File: config.mk
export PLATFORM = ihp-sg13g2
export DESIGN_NAME = if_prefetch_unit
export DESIGN_NICKNAME = d
export VERILOG_FILES = /design/src/rtl/if_prefetch_unit.sv
export SDC_FILE = /design/constraint.sdc
export NUM_CORES = 1
export LEC_CHECK = 0
export BUFFER_PORTS_ARGS = -buffer_cell sg13g2_buf_2
export CORE_MARGIN = 17
export CORE_UTILIZATION = 50
export CTS_BUF_LIST = sg13g2_buf_16
export CTS_CLUSTER_DIAMETER = 120
export DETAILED_ROUTE_END_ITERATION = 8
export GPL_TIMING_DRIVEN = 0
export PLACE_DENSITY = 0.7
export SLEW_MARGIN = 20
export SYNTH_ARGS = -nofsm -noshare
export SYNTH_HDL_FRONTEND = slang
export SYNTH_SLANG_ARGS = --single-unit
File: constraint.sdc
create_clock -name clk -period 3.1 [get_ports clk]
set_input_delay 0.62 -clock clk [delete_from_list [all_inputs] [get_ports clk]]
set_output_delay 0.62 -clock clk [all_outputs]
set_load 0.02 [all_outputs]
File: src/rtl/if_prefetch_unit.sv
// Instruction-fetch stage: sequential fetch into a DEPTH-entry prefetch queue feeding decode.
// Define IF_PERF_CNT_EN to add saturating stall/flush performance counters.
module if_prefetch_unit #(
  parameter int unsigned          PC_WIDTH   = 16,
  parameter int unsigned          INST_WIDTH = 16,
  parameter int unsigned          DEPTH      = 4,
  parameter logic [PC_WIDTH-1:0]  RESET_PC   = '0,
  parameter logic [PC_WIDTH-1:0]  PC_STEP    = PC_WIDTH'(1)
) (
  input  logic                  clk,
  input  logic                  rst,
  input  logic                  id_ready,
  input  logic                  jump_reg,
  input  logic                  jump,
  input  logic                  branch_taken,
  input  logic [PC_WIDTH-1:0]   jr_target,
  input  logic [PC_WIDTH-1:0]   jump_target,
  input  logic [PC_WIDTH-1:0]   branch_target,
  output logic                  imem_req,
  output logic [PC_WIDTH-1:0]   imem_addr,
  input  logic [INST_WIDTH-1:0] imem_rdata,
  output logic                  if_valid,
  output logic [INST_WIDTH-1:0] if_inst,
  output logic [PC_WIDTH-1:0]   if_pc,
  output logic [PC_WIDTH-1:0]   if_next_pc
`ifdef IF_PERF_CNT_EN
  ,
  output logic [31:0]           perf_stall_cnt,
  output logic [31:0]           perf_flush_cnt
`endif
);

  localparam int unsigned AW = $clog2(DEPTH);
  localparam int unsigned CW = AW + 1;
  localparam int unsigned SW = CW + 1;

  logic [PC_WIDTH-1:0]   pc_mem_q   [DEPTH];
  logic [INST_WIDTH-1:0] inst_mem_q [DEPTH];
  logic [AW-1:0]         wr_ptr_q, rd_ptr_q;
  logic [CW-1:0]         occ_q;
  logic [PC_WIDTH-1:0]   fetch_pc_q, inflight_pc_q, last_pc_q, redirect_target;
  logic [INST_WIDTH-1:0] last_inst_q;
  logic                  inflight_q;
  logic                  redirect, push, pop, credit;

  assign redirect = jump_reg | jump | branch_taken;

  always_comb begin
    redirect_target = branch_target;
    if (jump_reg) begin
      redirect_target = jr_target;
    end else if (jump) begin
      redirect_target = jump_target;
    end
  end

  assign if_valid = (occ_q != '0);
  assign push     = inflight_q & ~redirect;
  assign pop      = if_valid & id_ready & ~redirect;

  // Pop lookahead lets fetch keep one request per cycle even with the queue nearly full.
  assign credit   = (SW'(occ_q) + SW'(inflight_q)) < (SW'(DEPTH) + SW'(if_valid & id_ready));
  assign imem_req  = credit & ~redirect & ~rst;
  assign imem_addr = fetch_pc_q;

  // Hold the last presented entry while the queue is empty.
  assign if_pc      = if_valid ? pc_mem_q[rd_ptr_q]   : last_pc_q;
  assign if_inst    = if_valid ? inst_mem_q[rd_ptr_q] : last_inst_q;
  assign if_next_pc = if_pc + PC_STEP;

  always_ff @(posedge clk or posedge rst) begin
    if (rst) begin
      fetch_pc_q    <= RESET_PC;
      inflight_q    <= 1'b0;
      inflight_pc_q <= '0;
      occ_q         <= '0;
      wr_ptr_q      <= '0;
      rd_ptr_q      <= '0;
      last_pc_q     <= '0;
      last_inst_q   <= '0;
    end else begin
      last_pc_q   <= if_pc;
      last_inst_q <= if_inst;
      if (redirect) begin
        fetch_pc_q <= redirect_target;
        inflight_q <= 1'b0;
        occ_q      <= '0;
        wr_ptr_q   <= '0;
        rd_ptr_q   <= '0;
      end else begin
        inflight_q <= imem_req;
        if (imem_req) begin
          inflight_pc_q <= fetch_pc_q;
          fetch_pc_q    <= fetch_pc_q + PC_STEP;
        end
        if (push) wr_ptr_q <= wr_ptr_q + AW'(1);
        if (pop)  rd_ptr_q <= rd_ptr_q + AW'(1);
        occ_q <= occ_q + CW'(push) - CW'(pop);
      end
    end
  end

  always_ff @(posedge clk) begin
    if (push) begin
      pc_mem_q[wr_ptr_q]   <= inflight_pc_q;
      inst_mem_q[wr_ptr_q] <= imem_rdata;
    end
  end

  // Credit accounting must make a push into a full queue impossible.
  assert property (@(posedge clk) disable iff (rst) !(push && !pop && occ_q == CW'(DEPTH)));

`ifdef IF_PERF_CNT_EN
  always_ff @(posedge clk or posedge rst) begin
    if (rst) begin
      perf_stall_cnt <= '0;
      perf_flush_cnt <= '0;
    end else begin
      if (if_valid && !id_ready && perf_stall_cnt != '1) perf_stall_cnt <= perf_stall_cnt + 32'd1;
      if (redirect && perf_flush_cnt != '1)               perf_flush_cnt <= perf_flush_cnt + 32'd1;
    end
  end
`endif

endmodule

==> impl_metrics.tcl, run 1 <==
set metrics [dict create \
    slew_headroom 0.875 \
    fillCellCount 1523 \
    hold_class "register to register" \
    firstDrtPassIters 4 \
    min_period_ns 2.94 \
    dpl_worst_slack_ns -0.0615 \
    area_growth_pct 28.0 \
    die_y_um 218 \
    yosysUniqueCellTypes 31 \
    numCtsBuffers 49 \
    cap_violations 0 \
    reg2reg_from "rd_ptr_q[1]$_DFFE_PP0P_" \
    setup_viol 0 \
    final_max_slew_viol_count 0 \
    rows 48 \
    syn_area_um2 17000 \
    grt_pass1_wl_um 48300 \
    nWellTaps 0 \
    powerDensity_nw_per_um2 337 \
    drive_gt1_frac 0.210 \
    status "complete, but fails checks" \
    htreeDepth 5 \
    cp_max_fo 8 \
    hold_viol 0 \
    fin_area_um2 21700 \
    leakage_nw 898 \
    worstSkewPairLatency_ns 0.29 \
    via_per_inst 5.84 \
    total_power_mw 7.33 \
    fin_ws_ns 0.164 \
    ir_worst_vdd_mv 8.59 \
    syn_inst 684 \
    path_cells "buf_4 -> buf_4 -> buf_1 -> buf_2 -> buf_1 -> buf_1 -> buf_1 -> mux4_1 -> mux2_1 -> buf_2" \
    crit_path_end_kind "output port" \
    synth_top_area_share 0.577 \
    fmax_mhz 341 \
    io_pins 136 \
    globalplace.congestion 0.585 \
    clk_pin_slew_ns 0.02 \
    io_buffers 133 \
    crit_path_start_kind "register" \
    synthTopCellsByArea "dfrbpq_1, mux2_1, mux4_1, a21oi_1, xnor2_1" \
    worst_pin_slew_ns 0.313 \
    hp-start "pc_mem_q[1][7]$_DFFE_PP_" \
    cts_buffer_depth 3 \
    period_share 0.947 \
    n_antenna_cell 0 \
    overflow 0 \
    syn-mean-instance-area_um2 24.8 \
    ys_ff_latch 200 \
    grtUsageTotal 0.0883 \
    regArea_um2 9800 \
    violations "fanout limit" \
    final_nets 1114 \
    synth_top_cell_by_area "dfrbpq_1" \
    antenna_found_initial 0 \
    num_vias 6130 \
    die-area_um2 47600 \
    setup_tns_ns 0 \
    cts_root_buffer "buf_16" \
    path_class "register to output port" \
    start_util 0.509 \
    core_um2 33400 \
    dp_hpwl_um 23500 \
    multi_input_area_um2 6460 \
    fanout_violations 1 \
    crit_arrival_ns 2.32 \
    rsz0062_at_grt "false" \
    worst_path_most_repeated_cell "buf_1" \
    die_x_um 218 \
    skew_ns 0.0116 \
    yosysSeqAreaShare 0.577 \
    cts_tree "built" \
    grt_max_degree 17 \
    required_ns 2.48 \
    clock_sinks 200 \
    wire_per_inst_um 29.9 \
    crit_start "rd_ptr_q[1]$_DFFE_PP0P_" \
    critPathMaxStageDelay_ns 0.30 \
    wl_um 31400 \
    drtIter0Drc 243 \
    drc 0 \
    yosys_warnings 1 \
    place_area_um2 19500 \
    slowest_stage "buf_1" \
    final_antenna_net_count 0 \
    grt_pass1_vias 6770 \
]
-- synth_stat cells (all sizes together) --
master / count
a21o: 10
a21oi: 29
a221oi: 5
a22oi: 12
and2: 5
and3: 1
and4: 4
buf: 53
dfrbpq: 200
inv: 22
mux2: 175
mux4: 32
nand2: 24
nand2b: 1
nand3: 11
nand4: 9
nor2: 19
nor2b: 7
nor3: 6
nor4: 1
o21ai: 25
or2: 3
or3: 2
tiehi: 1
xnor2: 16
xor2: 11
-- flip-flops by register name (all words and copies together), names as in the netlist --
signal / count
inst_mem_q: 64
pc_mem_q: 64
imem_addr: 16
inflight_pc_q: 16
last_inst_q: 16
last_pc_q: 16
occ_q: 3
rd_ptr_q: 2
wr_ptr_q: 2
inflight_q: 1
-- metal layers --
| metal | GRT usage | part of all wire | vias to the layer above | wire length [um] |
|---|---|---|---|---|
| Metal5 | 0 | 0.00019 | - | 6 |
| Metal3 | 0.150 | 0.48 | 79 | 14900 |
| Metal4 | 0.00221 | 0.015 | 2 | 476 |
| Metal2 | 0.207 | 0.51 | 2783 | 16000 |
| Metal1 | - | - | 3266 | - |
-- layout by cell type, fill, tap and decap left out, types with 19 or more instances in the layout --
master,count
dfrbpq_1,200
tiehi,128
inv_1,30
a21oi_1,29
mux4_1,32
nand2_1,24
mux2_1,175
buf_1,68
o21ai_1,25
buf_16,51
nor2_1,19
buf_2,157
-- worst paths after layout --
check	to	slack, ns	cells after the start
worst min-delay path	pc_mem_q[1][7]$_DFFE_PP_	0.31	1
worst min register to register	pc_mem_q[1][7]$_DFFE_PP_	0.31	1
worst max-delay path	if_inst[13]	0.16	10
min in group asynchronous	inflight_pc_q[6]$_DFFE_PP0P_	0.81	4
max in group asynchronous	imem_addr[2]$_DFFE_PP0P_	1.55	7
worst max register to register	last_inst_q[13]$_DFF_PP0_	1.06	9
-- area by class of cell --
cell class | count | area share
Sequential cell | 200 | 0.451
Multi-Input combinational cell | 408 | 0.297
Clock buffer | 49 | 0.102
Timing Repair Buffer | 182 | 0.0723
Tie cell | 128 | 0.0428
Buffer | 53 | 0.0271
Inverter | 22 | 0.00551
Clock inverter | 8 | 0.00200
-- power breakdown --
group	internal (mW)	total, mW	switching (mW)
Clock	2.30	3.20	0.903
Sequential	3.69	3.78	0.0892
Combinational	0.181	0.352	0.171
-- metrics by stage --
step / hold WS (ns) / std cells / utilization
floorplan: 0.299 / 811 / -
global placement: 0.308 / 944 / 0.573
detailed placement: 0.309 / 993 / 0.583
CTS: 0.317 / 1050 / 0.651
global route: 0.318 / 1050 / 0.651
finish: 0.313 / 1050 / 0.651
-- cells by family (layout without fill, tap and decap cells) --
kind of cell	after synthesis	count (layout)	synth area share
muxes	207	207	0.259
DFF	200	200	0.577
and+or+nand+nor	93	93	0.0500
AOI/OAI and AO/OA	81	81	0.0483
buffers and inverters	75	314	0.0418
xor gates and xnor gates	27	27	0.0231
other	1	128	0.000428
-- worst max-delay path, delay by kind of cell (launching register included) --
| kind | cells | cell delay, ns |
|---|---|---|
| DFF | 1 | 0.17 |
| buffers and inverters | 8 | 1.50 |
| muxes | 2 | 0.34 |
-- timing repair --
item | in CTS | in global routing
resized for setup | 3 | 2
endpoints found under the setup margin | 7 | 15
hold buffers | 0 | 0
setup buffers | 0 | 0
(Power assumes the default switching activity.)
==> inputs of run 2 (changes only) <==
--- a/config.mk
+++ b/config.mk
@@ -13,6 +13,7 @@
 export DETAILED_ROUTE_END_ITERATION = 8
 export GPL_TIMING_DRIVEN = 0
 export PLACE_DENSITY = 0.7
+export SKIP_LAST_GASP = 1
 export SLEW_MARGIN = 20
 export SYNTH_ARGS = -nofsm -noshare
 export SYNTH_HDL_FRONTEND = slang
==> constraint.sdc (replaced) <==
create_clock -name clk -period 3.2 [get_ports clk]
set_input_delay 0.64 -clock clk [delete_from_list [all_inputs] [get_ports clk]]
set_output_delay 0.64 -clock clk [all_outputs]
set_load 0.005 [all_outputs]
==> run 2 against run 1 <==
Against the previous run:
- the run still ends with fanout limit unresolved
- register-to-register slack got worse by 0.04 ns
- die area stayed put
- total power down 3.5%
- largest power group unchanged
- critical endpoint unchanged
- worst setup slack worse by 0.032 ns
- global-route usage did not move
==> impl_metrics.tcl, run 2 (synthesized netlist as in run 1, its figures left out) <==
set metrics [dict create \
    cp_max_fo 8 \
    start_util 0.509 \
    final_antenna_net_count 0 \
    path_class "register to output port" \
    multi_input_area_um2 6460 \
    slew_headroom 0.832 \
    mostFrequentLayoutCells "dfrbpq_1, mux2_1, buf_2" \
    setup_viol 0 \
    cts_hold_buf 0 \
    cts_resized 2 \
    cts_buffer_depth 3 \
    swShare 0.155 \
    grt_pass1_vias 6770 \
    p_int_mw 5.97 \
    min_path_cells 1 \
    min_period_ns 3.07 \
    crit_family "buffers and inverters" \
    regArea_um2 9800 \
    nWellTaps 0 \
    dp_hpwl_um 23500 \
    reg2reg_setup_slack_ns 1.02 \
    worst-path-buf-inv 8 \
    skew_ns 0.0115 \
    slowest_stage "buf_1" \
    critPathMaxStageDelay_ns 0.34 \
    stdcell_count 1050 \
    die_x_um 218 \
    dpl_worst_slack_ns 0.0391 \
    reg2reg_from "rd_ptr_q[0]$_DFFE_PP0P_" \
    reg2reg_to "last_inst_q[13]$_DFF_PP0_" \
    worstSkewPairLatency_ns 0.29 \
    wire_per_inst_um 29.9 \
    cap_violations 0 \
    ff2ff_path_depth 9 \
    crit_arrival_ns 2.43 \
    drtIter0Drc 238 \
    power_frac_clock 0.438 \
    htreeDepth 5 \
    cts_root_buffer "buf_16" \
    die_y_um 218 \
    io_pins 136 \
    largestRegisters "inst_mem_q (64), pc_mem_q (64)" \
    clk_pin_slew_ns 0.02 \
    rows 48 \
    mostFrequentLayoutCell "dfrbpq_1" \
    worst_path_most_repeated_cell "buf_2" \
    wl_um 31400 \
    n_antenna_cell 0 \
    dp.cells 993 \
    cts_setup_buffers 0 \
    antenna_found_initial 0 \
    rsz0062_at_grt "false" \
    core_um2 33400 \
    pwr-share-comb 0.044 \
    whs_endpoint "pc_mem_q[1][7]$_DFFE_PP_" \
    seqPwrFrac 0.518 \
    required_ns 2.56 \
    via_per_inst 5.82 \
    grt_max_degree 17 \
    setup_tns_ns 0 \
    io_buffers 133 \
    worst_pin_slew_ns 0.422 \
    overflow 0 \
    cts_tree "built" \
    fmax_mhz 326 \
    path_cells "buf_16 -> buf_8 -> buf_1 -> buf_2 -> buf_2 -> buf_2 -> buf_2 -> mux4_1 -> mux2_1 -> buf_2" \
    num_vias 6106 \
    ir_worst_vdd_mv 8.33 \
    globalplace.congestion 0.585 \
    hp-start "pc_mem_q[1][7]$_DFFE_PP_" \
    drc 0 \
    status "complete, but fails checks" \
    period_share 0.959 \
    numCtsBuffers 49 \
    final_nets 1114 \
    grt_pass1_wl_um 48300 \
    crit_path_end_kind "output port" \
    power.switching_mw 1.10 \
    violations "fanout limit" \
    leakage_nw 899 \
    area_growth_pct 28.0 \
    fanout_violations 1 \
    hold_class "register to register" \
    grtUsageTotal 0.0883 \
    drive_gt1_frac 0.207 \
    fillCellCount 1522 \
    hold_viol 0 \
    clock_sinks 200 \
    die-area_um2 47600 \
    powerDensity_nw_per_um2 326 \
    fin_ws_ns 0.132 \
    firstDrtPassIters 4 \
    crit_path_start_kind "register" \
    final_max_slew_viol_count 0 \
]
==> run 2: cell types whose count changed in the layout (fill, tap and decap cells not counted) <==
cell   delta
buf_2     -3
buf_1     +3
==> run 2: stage by stage <==
step	hold WS [ns]	cell area [um2]	utilization	total power [mW]
finish	0.313	21700	0.651	7.08
global route	0.318	21700	0.651	7.26
CTS	0.317	21700	0.651	7.11
detailed placement	0.309	19500	0.583	4.00
global placement	0.308	19100	0.573	3.99
floorplan	0.290	17900	-	3.85
==> run 2: layout make-up <==
class	instances	share of cell area
clock inverters	8	0.00200
clock buffers	49	0.102
inverters	22	0.00551
repair buffers	182	0.0721
multi-input cells	408	0.297
plain buffers	53	0.0271
flip-flops and latches	200	0.451
tie cells	128	0.0428
==> run 2: how the worst max path moves through the flow <==
stage                                        from                  endpoint  cells past startpoint
after floorplan                               rst  imem_addr[7]$_DFFE_PP0P_                      5
after global placement                        rst  imem_addr[7]$_DFFE_PP0P_                      6
after detailed placement  rd_ptr_q[0]$_DFFE_PP0P_               if_inst[12]                     10
after CTS                 rd_ptr_q[0]$_DFFE_PP0P_                if_inst[7]                     10
after global routing           occ_q[1]$_DFF_PP0_               if_inst[10]                     10
final                     rd_ptr_q[0]$_DFFE_PP0P_               if_inst[13]                     10
==> run 2: power by group through the flow <==
stage	clock (mW)	combinational [mW]	sequential [mW]
6_report	3.10	0.313	3.66
5_1_grt	3.23	0.346	3.68
4_1_cts	3.13	0.314	3.67
3_5_place_dp	0	0.311	3.69
3_3_place_gp	0	0.297	3.69
2_1_floorplan	0	0.198	3.65
==> run 2: per-layer routing <==
metal | routed length [um] | global-route usage
Metal5 | 0 | 0
Metal4 | 495 | 0.00221
Metal3 | 14900 | 0.150
Metal2 | 16000 | 0.207
==> run 2: worst reg2reg max path, delay by kind of cell (launching register included) <==
| family | cells | stage delay [ns] |
|---|---|---|
| buffers and inverters | 7 | 1.40 |
| muxes | 2 | 0.43 |
| DFF | 1 | 0.21 |
==> inputs of run 3 (changes only) <==
--- a/config.mk
+++ b/config.mk
@@ -7,12 +7,12 @@
 export LEC_CHECK = 0
 export BUFFER_PORTS_ARGS = -buffer_cell sg13g2_buf_2
 export CORE_MARGIN = 17
-export CORE_UTILIZATION = 50
+export CORE_UTILIZATION = 45
 export CTS_BUF_LIST = sg13g2_buf_16
 export CTS_CLUSTER_DIAMETER = 120
 export DETAILED_ROUTE_END_ITERATION = 8
 export GPL_TIMING_DRIVEN = 0
-export PLACE_DENSITY = 0.7
+export PLACE_DENSITY = 0.64
 export SKIP_LAST_GASP = 1
 export SLEW_MARGIN = 20
 export SYNTH_ARGS = -nofsm -noshare
==> run 3 against run 2 <==
Against the previous run:
- the run still ends with fanout limit unresolved
- fmax increased by 1.1%
- critical path type unchanged
- utilization decreased by 5.7 points
- clock power about the same
- non-clock buffer count increased by 1
- clock-buffer cell count unchanged
- sequential share of layout area about the same
- die area increased by 9.3%
- total power about the same
==> impl_metrics.tcl, run 3 (synthesized netlist as in run 1, its figures left out) <==
set metrics [dict create \
    seqPwrFrac 0.517 \
    mostFrequentLayoutCells "dfrbpq_1, mux2_1, buf_2" \
    dr_wl_metal4_um 319 \
    grt_use_metal2 0.185 \
    fin_ws_ns 0.166 \
    fin_area_um2 21700 \
    min_period_ns 3.03 \
    leakage_nw 1090 \
    hold_class "register to register" \
    regArea_um2 9800 \
    gr-usage-metal4 0 \
    drc 0 \
    setup_tns_ns 0 \
    worst_pin_slew_ns 0.391 \
    io_buffers 133 \
    hp-start "inst_mem_q[1][9]$_DFFE_PP_" \
    core_um2 36600 \
    die_x_um 228 \
    htreeDepth 5 \
    grt_pass1_vias 6801 \
    top_usage_layer "Metal2" \
    grt_pass1_wl_um 47800 \
    fin_util 0.594 \
    setup_viol 0 \
    cts_setup_buffers 0 \
    mostFrequentLayoutCell "dfrbpq_1" \
    die_y_um 228 \
    violations "fanout limit" \
    path_class "register to output port" \
    drtIter0Drc 226 \
    cts_hold_buf 0 \
    reg2reg_to "last_inst_q[10]$_DFF_PP0_" \
    firstDrtPassIters 4 \
    fillCellCount 1796 \
    cts_buffer_depth 3 \
    reg2reg_setup_slack_ns 1.05 \
    swShare 0.156 \
    wire_per_inst_um 29.6 \
    whs_ns 0.312 \
    antenna_found_initial 0 \
    wl_um 31100 \
    dp.cells 994 \
    period_share 0.948 \
    p_int_mw 5.98 \
    die-area_um2 52100 \
    nWellTaps 0 \
    ff2ff_path_depth 9 \
    slew_headroom 0.844 \
    total_power_mw 7.08 \
    overflow 0 \
    crit_path_end_kind "output port" \
    required_ns 2.56 \
    reg2reg_from "rd_ptr_q[0]$_DFFE_PP0P_" \
    ir_worst_vdd_mv 6.30 \
    drive_gt1_frac 0.208 \
    rsz0062_at_grt "true" \
    use_metal3 0.142 \
    rows 50 \
    dp_hpwl_um 23500 \
    area_growth_pct 28.1 \
    hold_viol 0 \
    status "complete, but fails checks" \
    metal3WireLength_um 15000 \
    multi_input_area_um2 6460 \
    powerDensity_nw_per_um2 326 \
    cp_max_fo 8 \
    grtUsageTotal 0.0808 \
    power.switching_mw 1.10 \
    fmax_mhz 330 \
    skew_ns 0.00778 \
    grt_max_degree 17 \
    n_antenna_cell 0 \
    power_frac_clock 0.439 \
    metal2_length_um 15700 \
    io_pins 136 \
    cap_violations 0 \
    clock_sinks 200 \
    crit_arrival_ns 2.39 \
    final_antenna_net_count 0 \
    globalplace.congestion 0.583 \
    stdcell_count 1051 \
    place_area_um2 19500 \
    start_util 0.464 \
    crit_path_start_kind "register" \
    worstSkewPairLatency_ns 0.29 \
    final_max_slew_viol_count 0 \
    min_path_cells 1 \
    cts_tree "built" \
    pwr-share-comb 0.044 \
    via_per_inst 5.68 \
    cts_root_buffer "buf_16" \
    largestRegisters "inst_mem_q (64), pc_mem_q (64)" \
    fanout_violations 1 \
    clk_pin_slew_ns 0.02 \
    whs_endpoint "inst_mem_q[1][9]$_DFFE_PP_" \
    num_vias 5967 \
    dpl_worst_slack_ns 0.0655 \
    numCtsBuffers 49 \
    final_nets 1115 \
]
## run 3: timing repair
item / in CTS / in global routing
resized for setup: 2 / 2
gates cloned: 0 / 0
endpoints found under the setup margin: 7 / 11
## run 3: power by group through the flow
stage	registers [mW]	clock network (mW)	logic [mW]
4_1_cts	3.66	3.13	0.312
6_report	3.66	3.11	0.310
3_5_place_dp	3.69	0	0.310
3_3_place_gp	3.69	0	0.298
5_1_grt	3.68	3.24	0.345
2_1_floorplan	3.65	0	0.198
## run 3: per-layer routing
layer | share of wire | up-vias
Metal5 | 0 | -
Metal2 | 0.51 | 2671
Metal4 | 0.010 | 0
Metal3 | 0.48 | 43
Metal1 | - | 3253
## run 3: worst max-delay path by stage
stage,from,endpoint,slack (ns),depth (start not counted)
6_report,rd_ptr_q[0]$_DFFE_PP0P_,if_inst[10],0.17,10
4_1_cts,occ_q[0]$_DFF_PP0_,if_inst[10],0.09,11
3_5_place_dp,rd_ptr_q[0]$_DFFE_PP0P_,if_inst[14],0.07,10
3_3_place_gp,rst,imem_addr[7]$_DFFE_PP0P_,-0.29,6
5_1_grt,rd_ptr_q[0]$_DFFE_PP0P_,if_inst[10],-0.01,10
2_1_floorplan,rst,imem_addr[7]$_DFFE_PP0P_,0.58,5
## run 3: worst max-delay path: stages, from the launching register on
cell and delay [ns]:
dfrbpq_1 0.21, buf_16 0.10, buf_8 0.08, buf_1 0.32, buf_2 0.21, buf_2 0.22
buf_2 0.18, buf_2 0.25, mux4_1 0.28, mux2_1 0.15, buf_2 0.09
## run 3: cell type report
class / instances / area share
sequential: 200 / 0.451
multi-input combinational: 408 / 0.297
clock buffer: 49 / 0.102
timing repair buffer: 183 / 0.0725
tie: 128 / 0.0427
buffer: 53 / 0.0271
inverter: 22 / 0.00551
clock inverter: 8 / 0.00200
